This design was run with a modified .lib file in place of the original IHP SG13G2 PDK's. Gate delays, capacitances and power were changed (see the excerpt below), so these are not the results of the original IHP SG13G2. The PDK's .lef, .gds and wire RC files are unchanged.

===== src/rtl/keypad_scanner.sv =====
`default_nettype none
// ============================================================================
//  Module      : keypad_scanner
//  Description : Scans a 4x4 active-low matrix keypad one column at a time.
//                Rows pass through a 2-FF synchronizer. A full scan is
//                classified as no key, one key or several keys. Results are
//                debounced across whole scans. Each new keypress is presented
//                over a valid/ack handshake and shifted into an 8-bit
//                two-digit entry value.
//  Ports       : clk, rst    - clock, synchronous active-high reset
//                row_in[3:0] - keypad rows, active-low, asynchronous
//                col_out[3:0]- column drive, active-low one-hot
//                key_code    - code {row,col} of the accepted key
//                key_valid   - accepted key pending until key_ack
//                key_ack     - consumer acknowledge (ignored when idle)
//                overrun     - sticky, press arrived while key_valid was high
//                entry[7:0]  - {previous digit, newest digit}
//  Revision    : 1.0 - initial release
// ============================================================================
module keypad_scanner #(
    parameter int SCAN_DIV       = 1000,
    parameter int DEBOUNCE_SCANS = 4
) (
    input  logic       clk,
    input  logic       rst,
    input  logic [3:0] row_in,
    output logic [3:0] col_out,
    output logic [3:0] key_code,
    output logic       key_valid,
    input  logic       key_ack,
    output logic       overrun,
    output logic [7:0] entry
);

    localparam int c_div_w = $clog2(SCAN_DIV);
    localparam int c_cnt_w = $clog2(DEBOUNCE_SCANS + 1);

    localparam logic [c_div_w-1:0] c_div_last = c_div_w'(SCAN_DIV - 1);
    localparam logic [c_cnt_w-1:0] c_cnt_max  = c_cnt_w'(DEBOUNCE_SCANS);

    // Scan result classes
    localparam logic [1:0] c_res_none  = 2'd0;
    localparam logic [1:0] c_res_key   = 2'd1;
    localparam logic [1:0] c_res_multi = 2'd2;

    // Press-tracking states
    localparam logic [0:0] c_st_idle    = 1'b0;
    localparam logic [0:0] c_st_pressed = 1'b1;

    // ------------------------------------------------------------------
    // Row synchronizer; resets to "all released" so no false press occurs
    // ------------------------------------------------------------------
    logic [3:0] r_row_meta;
    logic [3:0] r_row_sync;

    always_ff @(posedge clk) begin
        if (rst) begin
            r_row_meta <= 4'hF;
            r_row_sync <= 4'hF;
        end else begin
            r_row_meta <= row_in;
            r_row_sync <= r_row_meta;
        end
    end

    // ------------------------------------------------------------------
    // Column dwell divider and column index
    // ------------------------------------------------------------------
    logic [c_div_w-1:0] r_div;
    logic [1:0]         r_col;
    logic               w_sample;
    logic               w_scan_end;

    assign w_sample   = (r_div == c_div_last);
    assign w_scan_end = w_sample && (r_col == 2'd3);

    always_ff @(posedge clk) begin
        if (rst) begin
            r_div <= '0;
            r_col <= 2'd0;
        end else if (w_sample) begin
            r_div <= '0;
            r_col <= r_col + 2'd1;
        end else begin
            r_div <= r_div + c_div_w'(1);
        end
    end

    assign col_out = ~(4'b0001 << r_col);

    // ------------------------------------------------------------------
    // Key map: bit {row,col} holds the last sample of that intersection.
    // w_map_next merges the column being sampled now, so the column-3
    // sample can be classified on the same edge it is taken.
    // ------------------------------------------------------------------
    logic [15:0] r_map;
    logic [15:0] w_map_next;

    always_comb begin
        w_map_next = r_map;
        for (int r = 0; r < 4; r++) begin
            w_map_next[{2'(r), r_col}] = ~r_row_sync[r];
        end
    end

    always_ff @(posedge clk) begin
        if (rst) begin
            r_map <= '0;
        end else if (w_sample) begin
            r_map <= w_map_next;
        end
    end

    // Classify the full scan: count saturates at 2, which already means MULTI
    logic [1:0] w_ones;
    logic [3:0] w_idx;
    logic [1:0] w_res_kind;
    logic [3:0] w_res_code;

    always_comb begin
        w_ones = 2'd0;
        w_idx  = 4'd0;
        for (int i = 0; i < 16; i++) begin
            if (w_map_next[i]) begin
                if (w_ones != 2'd2) begin
                    w_ones = w_ones + 2'd1;
                end
                w_idx = 4'(i);
            end
        end
        case (w_ones)
            2'd0:    w_res_kind = c_res_none;
            2'd1:    w_res_kind = c_res_key;
            default: w_res_kind = c_res_multi;
        endcase
        // Code is forced to zero for non-key results so candidates compare cleanly
        w_res_code = (w_ones == 2'd1) ? w_idx : 4'd0;
    end

    // ------------------------------------------------------------------
    // Debounce across whole scans
    // ------------------------------------------------------------------
    logic [1:0]         r_cand_kind;
    logic [3:0]         r_cand_code;
    logic [c_cnt_w-1:0] r_cnt;
    logic               r_scan_done;

    always_ff @(posedge clk) begin
        if (rst) begin
            r_cand_kind <= c_res_none;
            r_cand_code <= 4'd0;
            r_cnt       <= '0;
            r_scan_done <= 1'b0;
        end else begin
            r_scan_done <= w_scan_end;
            if (w_scan_end) begin
                if ((w_res_kind == r_cand_kind) && (w_res_code == r_cand_code)) begin
                    if (r_cnt != c_cnt_max) begin
                        r_cnt <= r_cnt + c_cnt_w'(1);
                    end
                end else begin
                    r_cand_kind <= w_res_kind;
                    r_cand_code <= w_res_code;
                    r_cnt       <= c_cnt_w'(1);
                end
            end
        end
    end

    // ------------------------------------------------------------------
    // Press FSM: evaluated one clk after the scan that updated the debouncer
    // ------------------------------------------------------------------
    logic [0:0] r_state;
    logic [0:0] w_state_next;
    logic       w_stable;
    logic       w_press_event;

    assign w_stable = r_scan_done && (r_cnt == c_cnt_max);

    always_ff @(posedge clk) begin
        if (rst) begin
            r_state <= c_st_idle;
        end else begin
            r_state <= w_state_next;
        end
    end

    always_comb begin
        w_state_next  = r_state;
        w_press_event = 1'b0;
        case (r_state)
            c_st_idle: begin
                if (w_stable && (r_cand_kind == c_res_key)) begin
                    w_state_next  = c_st_pressed;
                    w_press_event = 1'b1;
                end
            end
            c_st_pressed: begin
                // A different stable key or MULTI is ignored: no roll-over
                if (w_stable && (r_cand_kind == c_res_none)) begin
                    w_state_next = c_st_idle;
                end
            end
            default: w_state_next = c_st_idle;
        endcase
    end

    // ------------------------------------------------------------------
    // Output register and valid/ack handshake
    // ------------------------------------------------------------------
    logic [3:0] r_key_code;
    logic       r_key_valid;
    logic       r_overrun;
    logic [7:0] r_entry;
    logic       w_ack;

    assign w_ack = key_ack && r_key_valid;

    always_ff @(posedge clk) begin
        if (rst) begin
            r_key_code  <= 4'd0;
            r_key_valid <= 1'b0;
            r_overrun   <= 1'b0;
            r_entry     <= 8'h00;
        end else if (w_press_event && (!r_key_valid || w_ack)) begin
            // Slot is free (or being freed this cycle): accept the new key
            r_key_code  <= r_cand_code;
            r_key_valid <= 1'b1;
            r_overrun   <= 1'b0;
            r_entry     <= {r_entry[3:0], r_cand_code};
        end else if (w_press_event) begin
            r_overrun <= 1'b1;
        end else if (w_ack) begin
            r_key_valid <= 1'b0;
            r_overrun   <= 1'b0;
        end
    end

    assign key_code  = r_key_code;
    assign key_valid = r_key_valid;
    assign overrun   = r_overrun;
    assign entry     = r_entry;

endmodule
`default_nettype wire


===== config.mk =====
export PLATFORM = ihp-sg13g2
export DESIGN_NAME = keypad_scanner
export DESIGN_NICKNAME = d
export VERILOG_FILES = /design/src/rtl/keypad_scanner.sv
export SDC_FILE = /design/constraint.sdc
export NUM_CORES = 1
export LEC_CHECK = 0
export BUFFER_PORTS_ARGS = -buffer_cell sg13g2_buf_4
export CORE_UTILIZATION = 40
export DETAILED_ROUTE_END_ITERATION = 10
export HOLD_SLACK_MARGIN = 0.02
export LIB_FILES = /design/modified/sg13g2_stdcell_typ_1p20V_25C.lib
export PLACE_DENSITY = 0.62
export SLEW_MARGIN = 0
export SYNTH_ARGS = -nofsm -noshare
export SYNTH_HDL_FRONTEND = slang
export SYNTH_SLANG_ARGS = --single-unit

===== constraint.sdc =====
create_clock -name clk -period 2.5 [get_ports clk]
set_input_delay 0.25 -clock clk [delete_from_list [all_inputs] [get_ports clk]]
set_output_delay 0.25 -clock clk [all_outputs]
set_load 0.05 [all_outputs]

===== ihp-sg13g2_excerpts/config.mk =====
# Some lines of ihp-sg13g2/config.mk
# The design's config.mk overrides what is set with ?=.
export DONT_USE_CELLS += \
sg13g2_lgcp_1 \
sg13g2_sighold \
sg13g2_slgcp_1 \
sg13g2_dfrbp_2
export IO_PLACER_V ?= Metal2
export IO_PLACER_H ?= Metal3
export CORE_MARGIN ?= 17.5
export PLACE_DENSITY ?= 0.65
export MIN_ROUTING_LAYER    ?= Metal2
export MAX_ROUTING_LAYER    ?= Metal5

===== ihp-sg13g2_excerpts/tech.lef =====
# Some lines of ihp-sg13g2/lef/sg13g2_tech.lef
LAYER Metal1
  TYPE ROUTING ;
  DIRECTION HORIZONTAL ;
  PITCH 0.42 ;
  WIDTH 0.16 ;
END Metal1
LAYER Metal2
  TYPE ROUTING ;
  DIRECTION VERTICAL ;
  PITCH 0.48 ;
  WIDTH 0.20 ;
END Metal2
LAYER Metal3
  TYPE ROUTING ;
  DIRECTION HORIZONTAL ;
  PITCH 0.42 ;
  WIDTH 0.20 ;
END Metal3
LAYER Metal4
  TYPE ROUTING ;
  DIRECTION VERTICAL ;
  PITCH 0.48 ;
  WIDTH 0.20 ;
END Metal4
LAYER Metal5
  TYPE ROUTING ;
  DIRECTION HORIZONTAL ;
  PITCH 0.42 ;
  WIDTH 0.20 ;
END Metal5
# Some lines of ihp-sg13g2/lef/sg13g2_stdcell.lef
SITE CoreSite
  CLASS CORE ;
  SIZE 0.48 BY 3.78 ;
END CoreSite

===== ihp-sg13g2_excerpts/setRC.tcl =====
# Some lines of ihp-sg13g2/setRC.tcl
# Resistance in kohm and capacitance in pF, per um of wire. Final timing uses extracted values instead.
set_layer_rc -layer Metal2 -resistance 2.53519E-03 -capacitance 1.69121E-04
set_layer_rc -layer Metal3 -resistance 1.54329E-03 -capacitance 1.82832E-04
set_layer_rc -layer Metal4 -resistance 6.31424E-04 -capacitance 1.66454E-04
set_layer_rc -layer Metal5 -resistance 6.84051E-04 -capacitance 8.57431E-05
set_wire_rc -signal -resistance 2.07259E-03 -capacitance 1.73072E-04
set_wire_rc -clock -resistance 2.48603E-03 -capacitance 1.44812E-04

===== ihp-sg13g2_excerpts/modified/cells.lib =====
/* modified .lib: these are not the original PDK's values */
/* Excerpt of the modified library that the flow read. It holds, for a selection of cell families,
   the type with the most total area after synthesis of run 1. It also covers part of the worst
   setup path after layout of run 1. Delay tables are given for some arcs of that path, cut to the
   rows and columns near its slews and loads. Where several tables fit an arc's edges, the slowest
   sets its delay; tables that set no delay on this path are left out. Further tables are examples,
   with their first few index points only. Everything else is left out. */
/* /design/modified/sg13g2_stdcell_typ_1p20V_25C.lib (modified) */
library (sg13g2_stdcell_typ_1p20V_25C) {
  delay_model : table_lookup;
  capacitive_load_unit (1,pf);
  leakage_power_unit : "1pW";
  time_unit : "1ns";
  voltage_unit : "1V";
  nom_voltage : 1.2;
  power_lut_template (POWER_7x7ds1) {
    variable_1 : input_transition_time;
    variable_2 : total_output_net_capacitance;
  }
  lu_table_template (TIMING_DELAY_7x7ds1) {
    variable_1 : input_net_transition;
    variable_2 : total_output_net_capacitance;
  }
  power_lut_template (passive_POWER_7x1ds1) {
    variable_1 : input_transition_time;
  }
  cell (sg13g2_a21oi_1) {
    area : 9.072;
    cell_leakage_power : 103.029;
    pin (Y) {
      direction : "output";
      function : "!((A1*A2)+B1)";
      internal_power () {
        related_pin : "B1";
        rise_power (POWER_7x7ds1) {
          index_1 ("0.0186, 0.0966, 0.174");
          index_2 ("0.001, 0.0234");
          values ( \
            "0.00178587, 0.00214219", \
            "0.00173854, 0.00194401", \
            "0.00186117, 0.00188305" \
          );
        }
      }
    }
    pin (A1) {
      direction : "input";
      capacitance : 0.00274267;
    }
    pin (A2) {
      direction : "input";
      capacitance : 0.00277504;
    }
    pin (B1) {
      direction : "input";
      capacitance : 0.00261924;
    }
  }
  cell (sg13g2_a22oi_1) {
    area : 10.8486;
    pin (Y) {
      direction : "output";
      function : "!((A1*A2)+(B1*B2))";
      timing () {
        related_pin : "B2";
        timing_sense : negative_unate;
        timing_type : combinational;
        when : "(A1 * !A2)";
        cell_rise (TIMING_DELAY_7x7ds1) {
          index_1 ("0.0186, 0.0966");
          index_2 ("0.0234, 0.039, 0.0648");
          values ( \
            "0.143221, 0.214357, 0.331666", \
            "0.171156, 0.242568, 0.360208" \
          );
        }
      }
    }
    pin (A1) {
      direction : "input";
      capacitance : 0.00282429;
    }
    pin (A2) {
      direction : "input";
      capacitance : 0.00281708;
    }
    pin (B1) {
      direction : "input";
      capacitance : 0.00276446;
    }
    pin (B2) {
      direction : "input";
      capacitance : 0.002744;
    }
  }
  cell (sg13g2_and2_1) {
    area : 9.072;
    cell_leakage_power : 221.552;
    pin (X) {
      direction : "output";
      function : "(A*B)";
    }
    pin (A) {
      direction : "input";
      capacitance : 0.00302565;
    }
    pin (B) {
      direction : "input";
      capacitance : 0.00301798;
    }
  }
  cell (sg13g2_and4_1) {
    area : 14.5152;
    pin (X) {
      direction : "output";
      function : "(A*B*C*D)";
      timing () {
        related_pin : "A";
        timing_sense : positive_unate;
        timing_type : combinational;
        cell_rise (TIMING_DELAY_7x7ds1) {
          index_1 ("0.0186, 0.0966, 0.174");
          index_2 ("0.0234, 0.039, 0.0648");
          values ( \
            "0.175018, 0.215574, 0.280111", \
            "0.202398, 0.242881, 0.307444", \
            "0.225077, 0.26583, 0.330591" \
          );
        }
      }
    }
    pin (A) {
      direction : "input";
      capacitance : 0.00282003;
    }
    pin (B) {
      direction : "input";
      capacitance : 0.00296999;
    }
    pin (C) {
      direction : "input";
      capacitance : 0.00296452;
    }
    pin (D) {
      direction : "input";
      capacitance : 0.00297399;
    }
  }
  cell (sg13g2_buf_1) {
    area : 7.2576;
    cell_leakage_power : 131.277;
    pin (X) {
      direction : "output";
      function : "A";
      timing () {
        related_pin : "A";
        timing_sense : positive_unate;
        timing_type : combinational;
        cell_rise (TIMING_DELAY_7x7ds1) {
          index_1 ("0.0186, 0.0966, 0.174, 0.3294");
          index_2 ("0.0234, 0.039");
          values ( \
            "0.0703421, 0.0969235", \
            "0.0910291, 0.117654", \
            "0.104175, 0.130749", \
            "0.123649, 0.150173" \
          );
        }
      }
    }
    pin (A) {
      direction : "input";
      capacitance : 0.00278397;
    }
  }
  cell (sg13g2_dfrbpq_1) {
    area : 48.9888;
    cell_leakage_power : 576.883;
    pin (Q) {
      direction : "output";
      function : "IQ";
      timing () {
        related_pin : "CLK";
        timing_sense : non_unate;
        timing_type : rising_edge;
        cell_rise (TIMING_DELAY_7x7ds1) {
          index_1 ("0.0186, 0.0966, 0.174");
          index_2 ("0.001, 0.0234, 0.039, 0.0648");
          values ( \
            "0.123486, 0.175029, 0.209249, 0.266026", \
            "0.153168, 0.205165, 0.239476, 0.29597", \
            "0.173446, 0.225348, 0.25965, 0.316136" \
          );
        }
      }
    }
    pin (CLK) {
      direction : "input";
      capacitance : 0.00384986;
      internal_power () {
        rise_power (passive_POWER_7x1ds1) {
          index_1 ("0.0186, 0.0966");
          values ( \
            "0.0140294, 0.0135388" \
          );
        }
      }
    }
    pin (D) {
      direction : "input";
      capacitance : 0.00197327;
    }
    pin (RESET_B) {
      direction : "input";
      capacitance : 0.00707046;
    }
    ff (IQ,IQN) {
      clear : "RESET_B'";
      clocked_on : "CLK";
      next_state : "D";
    }
  }
  cell (sg13g2_inv_1) {
    area : 5.4432;
    cell_leakage_power : 97.0249;
    pin (Y) {
      direction : "output";
      function : "!(A)";
      timing () {
        related_pin : "A";
        timing_sense : negative_unate;
        timing_type : combinational;
        cell_rise (TIMING_DELAY_7x7ds1) {
          index_1 ("0.0186, 0.0966");
          index_2 ("0.001, 0.0234");
          values ( \
            "0.0162461, 0.0670686", \
            "0.0314684, 0.100629" \
          );
        }
      }
    }
    pin (A) {
      direction : "input";
      capacitance : 0.00389973;
    }
  }
  cell (sg13g2_mux2_1) {
    area : 18.144;
    cell_leakage_power : 285.753;
    pin (X) {
      direction : "output";
      function : "(!S*A0)+(S*A1)";
      timing () {
        related_pin : "S";
        timing_sense : negative_unate;
        timing_type : combinational;
        when : "(A0 * !A1)";
        cell_rise (TIMING_DELAY_7x7ds1) {
          index_1 ("0.0186, 0.0966");
          index_2 ("0.001, 0.0234, 0.039");
          values ( \
            "0.0993833, 0.158931, 0.196499", \
            "0.128022, 0.18766, 0.225239" \
          );
        }
      }
    }
    pin (A0) {
      direction : "input";
      capacitance : 0.00308641;
    }
    pin (A1) {
      direction : "input";
      capacitance : 0.00320192;
    }
    pin (S) {
      direction : "input";
      capacitance : 0.00560584;
    }
  }
  cell (sg13g2_nand2_1) {
    area : 7.2576;
    cell_leakage_power : 99.9321;
    pin (Y) {
      direction : "output";
      function : "!(A*B)";
    }
    pin (A) {
      direction : "input";
      capacitance : 0.00401144;
    }
    pin (B) {
      direction : "input";
      capacitance : 0.00413959;
    }
  }
  cell (sg13g2_nand4_1) {
    area : 10.8864;
    pin (Y) {
      direction : "output";
      function : "!(A*B*C*D)";
      timing () {
        related_pin : "B";
        timing_sense : negative_unate;
        timing_type : combinational;
        cell_fall (TIMING_DELAY_7x7ds1) {
          index_1 ("0.0186, 0.0966, 0.174, 0.3294");
          index_2 ("0.001, 0.0234, 0.039");
          values ( \
            "0.0655253, 0.229262, 0.341809", \
            "0.0893361, 0.258727, 0.371826", \
            "0.106293, 0.286667, 0.400598", \
            "0.130795, 0.337482, 0.456168" \
          );
        }
      }
    }
    pin (A) {
      direction : "input";
      capacitance : 0.00399073;
    }
    pin (B) {
      direction : "input";
      capacitance : 0.00418437;
    }
    pin (C) {
      direction : "input";
      capacitance : 0.00421041;
    }
    pin (D) {
      direction : "input";
      capacitance : 0.00416908;
    }
  }
  cell (sg13g2_nor2_1) {
    area : 7.2576;
    cell_leakage_power : 113.605;
    pin (Y) {
      direction : "output";
      function : "!(A+B)";
      internal_power () {
        related_pin : "B";
        rise_power (POWER_7x7ds1) {
          index_1 ("0.0186, 0.0966, 0.174");
          index_2 ("0.001, 0.0234");
          values ( \
            "0.00167468, 0.00198792", \
            "0.00161214, 0.00179802", \
            "0.00172767, 0.00178143" \
          );
        }
      }
    }
    pin (A) {
      direction : "input";
      capacitance : 0.00410492;
    }
    pin (B) {
      direction : "input";
      capacitance : 0.00394073;
    }
  }
  cell (sg13g2_nor2b_2) {
    area : 12.7008;
    pin (Y) {
      direction : "output";
      function : "!(A+!B_N)";
      timing () {
        related_pin : "B_N";
        timing_sense : positive_unate;
        timing_type : combinational;
        cell_rise (TIMING_DELAY_7x7ds1) {
          index_1 ("0.0186, 0.0966, 0.174");
          index_2 ("0.001, 0.0468");
          values ( \
            "0.0871986, 0.23752", \
            "0.129408, 0.279861", \
            "0.157431, 0.308764" \
          );
        }
      }
    }
    pin (A) {
      direction : "input";
      capacitance : 0.00765673;
    }
    pin (B_N) {
      direction : "input";
      capacitance : 0.00361863;
    }
  }
  cell (sg13g2_o21ai_1) {
    area : 9.072;
    cell_leakage_power : 229.218;
    pin (Y) {
      direction : "output";
      function : "!((A1+A2)*B1)";
      timing () {
        related_pin : "A1";
        timing_sense : negative_unate;
        timing_type : combinational;
        cell_rise (TIMING_DELAY_7x7ds1) {
          index_1 ("0.0186, 0.0966, 0.174");
          index_2 ("0.001, 0.0234");
          values ( \
            "0.0634994, 0.212446", \
            "0.0905809, 0.24323", \
            "0.10819, 0.269577" \
          );
        }
      }
    }
    pin (A1) {
      direction : "input";
      capacitance : 0.00441673;
    }
    pin (A2) {
      direction : "input";
      capacitance : 0.00437619;
    }
    pin (B1) {
      direction : "input";
      capacitance : 0.00420462;
    }
  }
  cell (sg13g2_or2_1) {
    area : 9.072;
    cell_leakage_power : 108.001;
    pin (X) {
      direction : "output";
      function : "(A+B)";
      timing () {
        related_pin : "A";
        timing_sense : positive_unate;
        timing_type : combinational;
        cell_rise (TIMING_DELAY_7x7ds1) {
          index_1 ("0.0186, 0.0966");
          index_2 ("0.001, 0.0234");
          values ( \
            "0.0563667, 0.122341", \
            "0.0935304, 0.160028" \
          );
        }
      }
    }
    pin (A) {
      direction : "input";
      capacitance : 0.00232062;
    }
    pin (B) {
      direction : "input";
      capacitance : 0.00215929;
    }
  }
  cell (sg13g2_tiehi) {
    area : 7.2576;
    cell_leakage_power : 96.3897;
    pin (L_HI) {
      direction : "output";
      function : "1";
    }
  }
  cell (sg13g2_xnor2_1) {
    area : 14.5152;
    cell_leakage_power : 175.29;
    pin (Y) {
      direction : "output";
      function : "!(A^B)";
      timing () {
        related_pin : "A";
        timing_sense : non_unate;
        timing_type : combinational;
        cell_rise (TIMING_DELAY_7x7ds1) {
          index_1 ("0.0186, 0.0966, 0.174");
          index_2 ("0.001, 0.0234, 0.039");
          values ( \
            "0.0565719, 0.193872, 0.287401", \
            "0.0852153, 0.227326, 0.321234", \
            "0.103009, 0.256222, 0.350941" \
          );
        }
      }
    }
    pin (A) {
      direction : "input";
      capacitance : 0.00528448;
    }
    pin (B) {
      direction : "input";
      capacitance : 0.00478301;
    }
  }
}

# results with the modified .lib
**Word level (Yosys, flattened, before mapping)**

Cells that the tools add are included.
W data, S select, Z words.

- Output and inout port bits: 18
- Input port bits: 7
- Memories kept: 0
- Memory bits (writable): 0
- Latch bits: 0
- Bits in read-only memories: 0
- Bits in registers: 61
- Logic and storage cells: 165

- Shift operators: 1
- Reduce and logical (&&, ||, !) cells: 22
- Div/mod/pow operators: 0
- $add $sub $neg: 18
- Mux-type cells: 70
- $lt $le $gt $ge: 8
- Bitwise logic cells: 7
- Eq/ne operators: 25
- $mul: 0

Operators with widths:

| kind | number |
|---|---|
| $bwmux W16 | 4 |
| $mux W2 | 30 |
| $mux W4 | 15 |
| $add A2 B1 Y2 const B | 16 |
| $ne A2 B2 Y1 const B | 15 |
| $mux W1 | 13 |
| $logic_and A1 B1 Y1 | 11 |
| $add A10 B1 Y10 const B | 1 |
| $eq A10 B10 Y1 const B | 1 |
| $lt A4 B5 Y1 const B | 2 |
| $demux W1 S2 | 4 |
| $ge A4 B1 Y1 const B | 2 |
| $mux W3 | 2 |
| $not A1 Y1 | 6 |
| $reduce_and A2 Y1 | 3 |
| $lt A2 B5 Y1 const B | 1 |
| $lt A3 B5 Y1 const B | 1 |
| $eq A2 B1 Y1 const B | 2 |
| $eq A4 B4 Y1 | 1 |
| $logic_not A2 Y1 | 2 |
| $ne A2 B1 Y1 const B | 2 |
| $not A4 Y4 | 1 |
| $pmux W2 S2 | 1 |
| $reduce_bool A2 Y1 | 2 |
| other kinds (12) | 13 |

**Logic depth before layout (Yosys ltp)**

Gate-level depths: netlist of run 1.

- Word-level depth: 60
- Gate-level depth with buffers: 15
- Depth with buffers taken out: 11

**Worst setup path after synthesis of run 1**

No wires, ideal clock.

- Path type: reg-to-reg
- Start point: register r_col[0]
- End point: register r_cand_code[3]
- Path slack: 0.911 ns
- Arrival time: 1.493 ns
- Buffers on the path: 3
- Required time: 2.405 ns
- Period minus slack after synthesis: 1.589 ns
- Stages on the path, launching flop included: 15
- Path through: dfrbpq_1 buf_16 buf_8 nor2b_1 inv_1 nand4_1 a21oi_1 o21ai_1 a22oi_1 nand4_1 o21ai_1 a22oi_1 buf_4 nor2_2 mux2_1

- Cells in the longest elaborated chain, start to end: 60
- Elaborated cells between the ends (all ways): 111

RTL lines:

| item | line | RTL |
|---|---|---|
| from (decl) | 70 | `logic [1:0] r_col;` |
| from (signal assigned) | 83 | `r_col <= r_col + 2'd1;` |
| $lt A2 B5 Y1 (implied by the code) or $ge A2 B1 Y1 (tied branches) | 102 | `w_map_next[{2'(r), r_col}] = ~r_row_sync[r];` |
| $logic_and A1 B1 Y1 (implied by the code) | 102 |  |
| $mux W1 (implied by the code) | 102 |  |
| $demux W1 S2 | 102 |  |
| $bwmux W16 (4 in series) | 102 |  |
| $mux W1 | 124 | `if (w_map_next[i]) begin` |
| $add A2 B1 Y2 or $ne A2 B2 Y1 (tied branches) | 126, 125 |  |
| $mux W2 | 125 | `if (w_ones != 2'd2) begin` |
| [41 not listed] | -- |  |
| $mux W2 | 125 |  |
| $mux W2 | 124 |  |
| $eq A2 B1 Y1 or $logic_not A2 Y1 (tied branches) | 131, 137 |  |
| $pmux W2 S2 or $mux W4 (tied branches) | 131, 137 |  |
| $eq A2 B2 Y1 or $eq A4 B4 Y1 (tied branches) | 157 | `if ((w_res_kind == r_cand_kind) && (w_res_code == r_cand_code)) begin` |
| $logic_and A1 B1 Y1 | 157 |  |
| $not A1 Y1 (no source line) | -- |  |
| $reduce_and A2 Y1 (no source line) | -- |  |
| to (signal assigned) | 163 | `r_cand_code <= w_res_code;` |
| to (decl) | 144 | `logic [3:0] r_cand_code;` |

Several ways; a longest one is shown, not always the timed one.
A chain may end at the register's enable or synchronous reset.

**Final worst setup path of run 1**

- Start point: register r_col[1]
- End point: register r_cand_code[3]

Same word-level chain as after synthesis.

**Use of the excerpt's cells after synthesis of run 1**

Instances and area:

| cell | number | area of all instances (um^2) |
|---|---|---|
| dfrbpq_1 | 57 | 2,792.4 |
| nor2_1 | 59 | 428.2 |
| a21oi_1 | 32 | 290.3 |
| o21ai_1 | 32 | 290.3 |
| nand2_1 | 35 | 254.0 |
| mux2_1 | 10 | 181.4 |
| buf_1 | 24 | 174.2 |
| a22oi_1 | 16 | 173.6 |
| and2_1 | 17 | 154.2 |
| inv_1 | 24 | 130.6 |
| xnor2_1 | 8 | 116.1 |
| or2_1 | 12 | 108.9 |
| nand4_1 | 8 | 87.1 |
| and4_1 | 4 | 58.1 |
| nor2b_2 | 2 | 25.4 |
| tiehi | 1 | 7.3 |
| types not in the excerpt (19) | 128 | 1,495.1 |
| total | 469 | 6,767.1 |

**Worst setup path after layout of run 1, arc by arc**

Extracted parasitics: loads include the wires, and delays are computed at the effective capacitance, not at the whole load.

- Path type: reg-to-reg
- Clock arrival at the launching flip-flop: 0.2106 ns

Arcs:

| cell | pins | edges | wire delay to the input (ns) | input slew (ns) | output load (pF) | cell delay (ns) |
|---|---|---|---|---|---|---|
| dfrbpq_1 | CLK->Q | rise->rise | 0.0000 | 0.0200 | 0.0341 | 0.1989 |
| buf_1 | A->X | rise->rise | 0.0003 | 0.1135 | 0.0258 | 0.0979 |
| nor2b_2 | B_N->Y | rise->rise | 0.0002 | 0.0681 | 0.0417 | 0.2472 |
| a221oi_1 | A1->Y | rise->fall | 0.0006 | 0.2114 | 0.0200 | 0.1796 |
| a21oi_1 | B1->Y | fall->rise | 0.0004 | 0.1434 | 0.0146 | 0.1371 |
| nand2_1 | A->Y | rise->fall | 0.0001 | 0.1232 | 0.0108 | 0.1010 |
| o21ai_1 | A1->Y | fall->rise | 0.0001 | 0.0799 | 0.0083 | 0.1343 |
| and4_1 | A->X | rise->rise | 0.0000 | 0.1107 | 0.0329 | 0.2309 |
| nand4_1 | B->Y | rise->fall | 0.0005 | 0.1333 | 0.0042 | 0.1225 |
| a22oi_1 | B2->Y | fall->rise | 0.0000 | 0.0867 | 0.0395 | 0.2411 |
| nor2_2 | A->Y | rise->fall | 0.0003 | 0.2801 | 0.0174 | 0.1424 |
| mux2_1 | S->X | fall->rise | 0.0002 | 0.0963 | 0.0025 | 0.1320 |

- Arrival time: 2.1783 ns
- Required time: 2.6147 ns
- Path slack: 0.4364 ns

# results with the modified .lib
==> metrics, run 1 <==
endpoints failing hold 0; share of cells above drive strength 1 8.378%; clock sink count 57; max cap viols 0; DRT Pass-1 Iters 4; clk buf depth 2; # IOs 25; Leak 925.4 nW; failing checks max-fanout violations; CTS resizes 0; Layout area overhead 14.45%; IO buf count 24; drt initial violations 225; Syn Area/Cell 14.43 sq um; largest cells by area after synthesis dfrbpq_1 (41%), nor2_1 (6.3%), a21oi_1 (4.3%), o21ai_1 (4.3%), nand2_1 (3.8%); largest net degree at the start of global routing 17; worst skew pair latency 0.21 ns; grt total ovfl 0; Die W 165.1 um; max-fanout violation count 1; GRT Resource Usage Total 6.645%; reg2reg setup slack 0.44 ns; Well Taps 0; Max Freq 484.6 MHz; Yosys warning total 1; Largest stage delay, worst path 0.25 ns; crit path launch type flop; WL/cell 22.27 um; worst vdd rail ir drop 11.04 mV; Slowest cell on crit path nor2b_2; Worst Tran Pin Value 0.4906 ns; required time worst endpoint 2.61 ns; most frequent cells in the layout nor2_1 (59), dfrbpq_1 (57), tiehi (57); capture point of the worst reg-to-reg path r_cand_code[3]$_SDFFE_PP0P_; post-route clock period utilization 82.54%; post-CTS setup repair buffer count 0; RSZ-0062 raised after global routing false; CP arrival 2.18 ns; post-route ant nets 0; Nets 563; ys flop type dfrbpq_1; post-synth top area share 41.26%; Top Usage Layer GRT Metal2; via/cell ratio 5.995; worst-path maximum fanout 7; post-synthesis cell type count 35; overall via count from detail_route 3,363; status complete, but fails checks; commonest non-fill, non-tap cell in the layout nor2_1; grt Metal4 use 0.06767%; hold path cells 2; final core occ 46.50%; clk_skew 0.009786 ns; H-tree levels 4; Die Height 165.1 um; critical path type reg2reg; PwrDens 310.9 mW/mm^2; Min-Delay Path Class in2reg; routed wire length 12,490 um; hold_sp row_in[0]; CTS tree built; hold_buf cts 0; reg2reg path depth 11; critical path cell sequence buf_1, nor2b_2, a221oi_1, a21oi_1, nand2_1, o21ai_1, and4_1, nand4_1, a22oi_1, nor2_2, mux2_1; synthesized cell area 0.006768 sq mm; minimum clock period 2.064 ns; total power 2.408 mW; Root Buffer Master buf_4; cells after synthesis 469; Hold EP r_row_meta[0]$_SDFF_PP1_; routability congestion estimate 0.4696; # setup viols final 0; Die ar. 0.02725 sq mm; setup tns final 0 ns; Slew Limit Fails 0; largest area contributor in the netlist dfrbpq_1; GRT Metal3 Usage 10.23%; Seq/Total Area, Yosys 41.26%; initial antenna violation count 0; RR Startpoint r_col[1]$_SDFFE_PP0P_; Crit. End Element flop; vias in the first global route 3,318; first-pass GRT wire length 20,690 um; Yosys reg bits 57; diodes inserted 0; routing usage on Metal2 17.02%; Reg clk slew, reported paths 0.02 ns; Rel. slew slack 80.43%; FP Rows 34; core area 0.01666 sq mm; HPWL after detailed placement 9736 um; DRC 0; number of buffers created by CTS 17; starting density of the core 40.63%
critical path: cells and delay by family, from the launching register on:
family                 cells  cell delay, ns
muxes                      1            0.13
buffers and inverters      1            0.10
and+or+nand+nor            5            0.84
AOI/OAI and AO/OA          4            0.69
DFF                        1            0.20
through the flow:
step / setup WS (ns) / cells / area (sq um) / hold WS [ns]
2_1_floorplan: 0.9115 / 525 / 7174 / 0.2215
3_3_place_gp: 0.5685 / 537 / 7316 / 0.2236
3_5_place_dp: 0.4949 / 537 / 7316 / 0.2259
4_1_cts: 0.4675 / 561 / 7746 / 0.1629
5_1_grt: 0.2184 / 561 / 7746 / 0.1422
6_report: 0.4364 / 561 / 7746 / 0.1796
synthesized netlist by cell type, types with 10 or more instances:
master    count
mux2_1       10
nand2b_1     11
and2_1       17
nor2_1       59
buf_1        24
nand3_1      15
nor3_1       10
a221oi_1     16
nor2b_1      22
a21o_1       10
o21ai_1      32
nand2_1      35
inv_1        24
dfrbpq_1     57
a22oi_1      16
or2_1        12
a21oi_1      32
how the worst max path moves through the flow:
stage | slack (ns) | end | start
after detailed placement | 0.49 | r_cand_code[3]$_SDFFE_PP0P_ | r_col[1]$_SDFFE_PP0P_
after CTS | 0.47 | r_cand_code[3]$_SDFFE_PP0P_ | r_col[1]$_SDFFE_PP0P_
after global placement | 0.57 | r_cand_kind[1]$_SDFFE_PP0P_ | r_col[1]$_SDFFE_PP0P_
final | 0.44 | r_cand_code[3]$_SDFFE_PP0P_ | r_col[1]$_SDFFE_PP0P_
after global routing | 0.22 | r_cand_code[1]$_SDFFE_PP0P_ | r_col[1]$_SDFFE_PP0P_
after floorplan | 0.91 | r_cand_code[3]$_SDFFE_PP0P_ | r_col[0]$_SDFFE_PP0P_
where the power goes:
group / switching, mW / internal [mW]
combinational: 0.0507 / 0.0237
sequential: 0.00599 / 1.57
clock: 0.337 / 0.419
total: 0.394 / 2.01
cells by family (layout without fill, tap and decap cells):
logic type	Yosys count	in the layout	synth area share, %
other	1	57	0.1072
AOI/OAI and AO/OA	106	106	16.45
and+or+nand+nor	217	217	28.31
muxes	11	11	2.976
DFF	57	57	41.26
xor gates and xnor gates	14	14	3.003
buffers and inverters	63	99	7.883
final cells by class:
cell class | instances | area, sq um
Sequential cell | 57 | 2792
Multi-Input combinational cell | 348 | 3435
Clock buffer | 17 | 391.9
Tie cell | 57 | 413.7
Timing Repair Buffer | 51 | 544.3
Fill cell | 1051 | 8911
Clock inverter | 7 | 38.10
Inverter | 24 | 130.6
registers in the layout (all words and copies together) (netlist names):
name,count
r_state,1
overrun,1
r_row_sync,4
r_map,16
r_row_meta,4
key_valid,1
r_scan_done,1
r_div,10
key_code,3
r_cand_code,4
r_cand_kind,2
entry,5
r_cnt,3
r_col,2
per-layer routing:
metal	wire, um	vias to the layer above	share of wire [%]
Metal5	0	-	0
Metal3	5381	83	43
Metal2	6564	1511	53
Metal1	-	1769	-
Metal4	546	0	4.4
(Power assumes the default switching activity.)
==> run 2: changes to the inputs <==
--- a/config.mk
+++ b/config.mk
@@ -5,12 +5,13 @@
 export SDC_FILE = /design/constraint.sdc
 export NUM_CORES = 1
 export LEC_CHECK = 0
+export ABC_AREA = 1
 export BUFFER_PORTS_ARGS = -buffer_cell sg13g2_buf_4
 export CORE_UTILIZATION = 40
 export DETAILED_ROUTE_END_ITERATION = 10
 export HOLD_SLACK_MARGIN = 0.02
 export LIB_FILES = /design/modified/sg13g2_stdcell_typ_1p20V_25C.lib
-export PLACE_DENSITY = 0.62
+export PLACE_DENSITY = 0.63
 export SLEW_MARGIN = 0
 export SYNTH_ARGS = -nofsm -noshare
 export SYNTH_HDL_FRONTEND = slang
==> constraint.sdc (replaced) <==
create_clock -name clk -period 1.9 [get_ports clk]
set_input_delay 0.19 -clock clk [delete_from_list [all_inputs] [get_ports clk]]
set_output_delay 0.19 -clock clk [all_outputs]
set_load 0.05 [all_outputs]
# results with the modified .lib
==> metrics, run 2 <==
Min-Delay Path Class in2reg; capture point of the worst reg-to-reg path r_cnt[1]$_SDFFE_PP0P_; Slew Limit Fails 0 (unchanged); Hold Slack 0.1027 ns (-0.07696 ns); status complete, but fails checks; Layout area overhead 31.62%; hold path cells 2 (unchanged); H-tree levels 4 (unchanged); worst-path maximum fanout 7 (unchanged); start point of the critical path r_col[1]$_SDFFE_PP0P_; max cap viols 0 (unchanged); FILL cells 873 (-17%); Most flops, register r_map; Crit. End Element flop; Worst Tran Pin Value 0.2756 ns (-0.2150 ns); diodes inserted 0 (unchanged); Post-synth top cells a21oi_1 (86), inv_1 (83), dfrbpq_1 (57); routability congestion estimate 0.5179 (+10%); Syn Area/Cell 13.76 sq um (-4.7%); first-pass GRT wire length 18,720 um (-9.5%); final worst slack -0.06631 ns (-0.5027 ns); post-synth top area share 46.34% (+5.1 points); post-synthesis cell type count 26 (-26%); Well Taps 0 (unchanged); Hold EP r_div[2]$_SDFF_PP0_; # setup viols final 9 (+9); post-route ant nets 0 (unchanged); routed wl Metal4 509 um (-6.8%); IO buf count 24 (unchanged); minimum clock period 1.966 ns (-0.09728 ns); Yosys warning total 1 (unchanged); Root Buffer Master buf_4; # IOs 25 (unchanged); via/cell ratio 5.144 (-14%); worst skew pair latency 0.21 ns (about the same); WL/cell 18.31 um (-18%); largest area contributor in the netlist dfrbpq_1; clk buf depth 2 (unchanged); HPWL after detailed placement 8363 um (-14%); Yosys reg bits 57 (unchanged); drt initial violations 192 (-15%); routed wire length 11,540 um (-7.6%); Reg clk slew, reported paths 0.02 ns (about the same); PwrDens 411.4 mW/mm^2 (+32%); post-route clock period utilization 103.5% (+21 points); Leak 726.3 nW (-22%); required time worst endpoint 2.01 ns (-0.60 ns); reg2reg setup slack -0.07 ns (-0.50 ns); core area 0.01481 sq mm (-11%); commonest non-fill, non-tap cell in the layout buf_1; Rel. slew slack 89.01% (+8.6 points); max reg flops 16 (unchanged); wire length on Metal2 6378 um (-2.8%); Seq/Total Area, Yosys 46.34% (+5.1 points); hold_buf cts 0 (unchanged); largest net degree at the start of global routing 17 (unchanged); vias in the first global route 3,182 (-4.1%); critical path type reg2reg; initial antenna violation count 0 (unchanged); Nets 624 (+11%); max-fanout violation count 1 (unchanged); Top Metal Used Metal5; most common cell in the synthesized netlist a21oi_1; number of buffers created by CTS 17 (unchanged); setup tns final -0.4964 ns (-0.4964 ns); RSZ-0062 raised after global routing true; worst vdd rail ir drop 6.541 mV (-41%); largest cells by area after synthesis dfrbpq_1 (46%), a21oi_1 (13%), inv_1 (7.5%), nand2_1 (5.3%), a21oi_2 (5.1%); RR Startpoint r_col[1]$_SDFFE_PP0P_; crit path launch type flop; hold_sp rst; reg2reg path depth 21 (+10); grt total ovfl 0 (unchanged); clock sink count 57 (unchanged); overall via count from detail_route 3,241 (-3.6%); Die W 157.7 um (-4.4%); share of cells above drive strength 1 18.57% (+10 points); DRC 0 (unchanged); CP arrival 2.08 ns (-0.10 ns); endpoints failing hold 0 (unchanged); most frequent cells in the layout buf_1 (93), inv_1 (90), a21oi_1 (75); clk_skew 0.005694 ns (-0.004092 ns); starting density of the core 40.70% (+0.067 points); Die Height 157.7 um (-4.4%); ys flop type dfrbpq_1; worst slack at placement -0.04612 ns (-0.5410 ns); synthesized cell area 0.006026 sq mm (-11%); Max Freq 508.6 MHz (+4.9%); CTS tree built; Routed Metal3 length 4632 um (-14%); FP Rows 32 (-5.9%); Die ar. 0.02488 sq mm (-8.7%); GRT Resource Usage Total 6.649% (about the same); cells after synthesis 438 (-6.6%); failing checks max-fanout violations, negative setup slack; DRT Pass-1 Iters 4 (unchanged)
-- run 2: layer usage --
| layer | GRT usage, % | up-vias |
|---|---|---|
| Metal1 | - | 1772 |
| Metal2 | 17.38 | 1373 |
| Metal3 | 9.990 | 94 |
| Metal4 | 0.05518 | 2 |
| Metal5 | 0 | - |
-- run 2: repair_timing --
action | in CTS | in global routing
setup buffers | 26 | 22
cloned | 0 | 0
resized for setup | 1 | 19
endpoints found under the setup margin | 9 | 9
pin swaps | 8 | 27
-- run 2: area by class of cell --
cell class	count	area, sq um	share of cell area (%)
clock buffer	25	450.0	5.674
clock inverter	7	38.10	0.4804
timing repair buffer	119	1076	13.57
sequential	57	2796	35.26
inverter	88	502.6	6.337
multi-input combinational	277	2654	33.47
tie	57	413.7	5.216
-- run 2: critical path, stage by stage, from the launching register on --
cell and delay [ns]:
dfrbpq_2 0.18, inv_4 0.04, nor2_2 0.13, nand2_2 0.08, a21oi_2 0.09, nand2_2 0.10, inv_2 0.05, nand3_1 0.12
buf_1 0.07, o21ai_1 0.09, nand2_1 0.08, inv_1 0.03, nor2b_2 0.13, buf_4 0.08, nand2_2 0.06, nor2_2 0.09
nand2_1 0.07, a21oi_2 0.10, nand2_1 0.08, a21oi_2 0.08, nand2_2 0.05, a21oi_2 0.05
-- run 2: cells by family (layout without fill, tap and decap cells) --
group | after synthesis | in the layout | share of synthesized area (%)
simple gates | 138 | 138 | 19.54
compound gates | 136 | 136 | 22.37
buf+inv | 103 | 239 | 10.90
flops | 57 | 57 | 46.34
xor+xnor | 3 | 3 | 0.7227
other cells | 1 | 57 | 0.1204
-- run 2: worst max-delay path by stage --
stage                                        to  cells past startpoint
floorplan                 r_cnt[1]$_SDFFE_PP0P_                     20
global placement          r_cnt[1]$_SDFFE_PP0P_                     20
detailed placement  r_cand_kind[0]$_SDFFE_PP0P_                     22
CTS                 r_cand_kind[0]$_SDFFE_PP0P_                     24
global route        r_cand_kind[0]$_SDFFE_PP0P_                     22
finish                    r_cnt[1]$_SDFFE_PP0P_                     21
-- run 2: power breakdown --
group	switching [mW]	total, mW	internal (mW)
Sequential	0.00403	2.07	2.07
Combinational	0.0926	0.136	0.0431
Clock	0.465	1.06	0.592
Total	0.562	3.26	2.70
-- run 2: through the flow --
step / instances / cell area (sq um) / util [%] / power, mW
final: 630 / 7931 / 53.57 / 3.263
after global routing: 630 / 7931 / 53.57 / 3.364
after CTS: 610 / 7702 / 52.02 / 3.275
after detailed placement: 552 / 7020 / 47.41 / 2.193
after global placement: 552 / 7020 / 47.41 / 2.191
after floorplan: 494 / 6447 / - / 2.162
==> run 3: changes to the inputs <==
--- a/config.mk
+++ b/config.mk
@@ -9,6 +9,7 @@
 export BUFFER_PORTS_ARGS = -buffer_cell sg13g2_buf_4
 export CORE_UTILIZATION = 40
 export DETAILED_ROUTE_END_ITERATION = 10
+export GPL_TIMING_DRIVEN = 0
 export HOLD_SLACK_MARGIN = 0.02
 export LIB_FILES = /design/modified/sg13g2_stdcell_typ_1p20V_25C.lib
 export PLACE_DENSITY = 0.63
# results with the modified .lib
==> metrics, run 3 (same netlist as run 2, synthesis figures left out) <==
status complete, but fails checks; failing checks max-fanout violations, negative setup slack; sequential share of power 62.9% (-0.5 points); Clk pwr share 32.4% (about the same); DP Cell Count 532 (-3.6%); routed wire length 13,160 um (+14%); FP Rows 32 (unchanged); H-tree levels 4 (unchanged); grt Metal4 use 0.1471% (+0.092 points); clk_skew 0.009231 ns (+0.003537 ns); Final Non-Filler Cells 662 (+5.1%); endpoints failing hold 0 (unchanged); Crit. End Element flop; HPWL after detailed placement 8313 um (-0.60%); vias in the first global route 3,348 (+5.2%); Reg clk slew, reported paths 0.02 ns (about the same); Max Freq 491.0 MHz (-3.4%); max reg flops 16 (unchanged); post-route clock period utilization 107.2% (+3.7 points); max-fanout violation count 1 (unchanged); critical path cell sequence buf_2, nor2_2, nand2_2, a21oi_2, nand2_2, buf_2, nor2_2, buf_2, nand3_1, a21oi_2, nand2_2, inv_2, nor2b_2, buf_4, buf_1, nand3_1, nand2_2, nand2_2, nor2_2, buf_2, a21oi_2, buf_1, buf_1, a21oi_2; crit path launch type flop; final core occ 56.16% (+2.6 points); clk buf depth 2 (unchanged); CTS tree built; Nets 656 (+5.1%); first-pass GRT wire length 20,310 um (+8.5%); core area 0.01481 sq mm (unchanged); GRT Resource Usage Total 7.223% (+0.57 points); overall via count from detail_route 3,559 (+9.8%); WL/cell 19.89 um (+8.6%); Slew Limit Fails 0 (unchanged); Well Taps 0 (unchanged); Die W 157.7 um (unchanged); Slowest cell on crit path dfrbpq_2; Most flops, register r_map; Hold Slack 0.09810 ns (-0.004546 ns); Leak 698.8 nW (-3.8%); grt total ovfl 0 (unchanged); Comb pwr share 4.7% (+0.5 points); post-route ant nets 0 (unchanged); GRT Metal3 Usage 10.78% (+0.79 points); Layout area overhead 38.00%; DRC 0 (unchanged); worst vdd rail ir drop 5.778 mV (-12%); # setup viols final 9 (unchanged); P_sw 581.6 uW (+3.6%); diodes inserted 0 (unchanged); share of cells above drive strength 1 22.21% (+3.6 points); Rel. slew slack 88.03% (-0.97 points); worst skew pair latency 0.21 ns (about the same); # IOs 25 (unchanged); minimum clock period 2.036 ns (+0.07016 ns); Root Buffer Master buf_4; initial antenna violation count 0 (unchanged); total power 3.292 mW (+0.89%); via/cell ratio 5.376 (+4.5%); starting density of the core 40.70% (unchanged); largest net degree at the start of global routing 17 (unchanged); DRT Pass-1 Iters 6 (+2); internal power 2.709 mW (+0.33%); RSZ-0062 raised after global routing true; Worst Tran Pin Value 0.3001 ns (+0.02441 ns); fin area 0.008315 sq mm (+4.9%); Die ar. 0.02488 sq mm (unchanged); PwrDens 395.9 mW/mm^2 (-3.8%); number of buffers created by CTS 17 (unchanged); most frequent cells in the layout buf_1 (106), inv_1 (88), a21oi_1 (72); Min-Delay Path Class in2reg; Largest stage delay, worst path 0.17 ns (about the same); IO buf count 24 (unchanged); CP arrival 2.15 ns (+0.07 ns); final worst slack -0.1365 ns (-0.07016 ns); worst-path maximum fanout 7 (unchanged); clock sink count 57 (unchanged); setup tns final -1.022 ns (-0.5254 ns); Switching Share 17.67% (+0.46 points); commonest non-fill, non-tap cell in the layout buf_1; critical path type reg2reg; DP Area 0.006897 sq mm (-1.8%); required time worst endpoint 2.02 ns (about the same); routability congestion estimate 0.4623 (-11%); Die Height 157.7 um (unchanged); routing usage on Metal2 18.89% (+1.5 points); Top Usage Layer GRT Metal2; drt initial violations 360 (+88%); max cap viols 0 (unchanged); CP dominant cell by count nand2_2; worst slack at placement -0.3825 ns (-0.3364 ns)
[run 3: area by class of cell]
class	count	area [sq um]
fillers	834	6490
clock inverters	7	38.10
plain buffers	15	157.9
tie cells	57	413.7
multi-input cells	277	2693
inverters	88	506.2
flip-flops and latches	57	2796
repair buffers	136	1261
clock buffers	25	450.0
[run 3: critical path: cells and delay by family, from the launching register on]
family	cells	cell delay, ns
compound gates	4	0.33
flops	1	0.17
buf+inv	9	0.50
simple gates	11	0.93
[run 3: worst paths after layout]
check | end | slack [ns] | cells past startpoint | start
worst min-delay path | r_row_meta[1]$_SDFF_PP1_ | 0.1 | 2 | row_in[1]
worst max register to register | r_cand_kind[0]$_SDFFE_PP0P_ | -0.14 | 24 | r_col[0]$_SDFFE_PP0P_
worst max-delay path | r_cand_kind[0]$_SDFFE_PP0P_ | -0.14 | 24 | r_col[0]$_SDFFE_PP0P_
worst min register to register | r_row_sync[2]$_SDFF_PP1_ | 0.22 | 1 | r_row_meta[2]$_SDFF_PP1_
[run 3: repair_timing]
| item | in CTS | in global routing |
|---|---|---|
| endpoints found under the setup margin | 9 | 9 |
| setup buffers | 64 | 37 |
| hold buffers | 0 | 0 |
| resized for setup | 13 | 31 |
| pin swaps | 17 | 24 |
[run 3: routing by layer]
layer | wire length (um) | share of wire [%]
Metal2 | 6943 | 53
Metal3 | 5142 | 39
Metal4 | 1059 | 8.0
Metal5 | 18 | 0.14
[run 3: power groups by stage]
stage               Sequential [mW]  Combinational [mW]  Clock (mW)
CTS                            2.07               0.132        1.09
finish                         2.07               0.153        1.07
global route                   2.07               0.170        1.16
floorplan                      2.08              0.0811           0
detailed placement             2.08               0.107           0
global placement               2.08               0.102           0
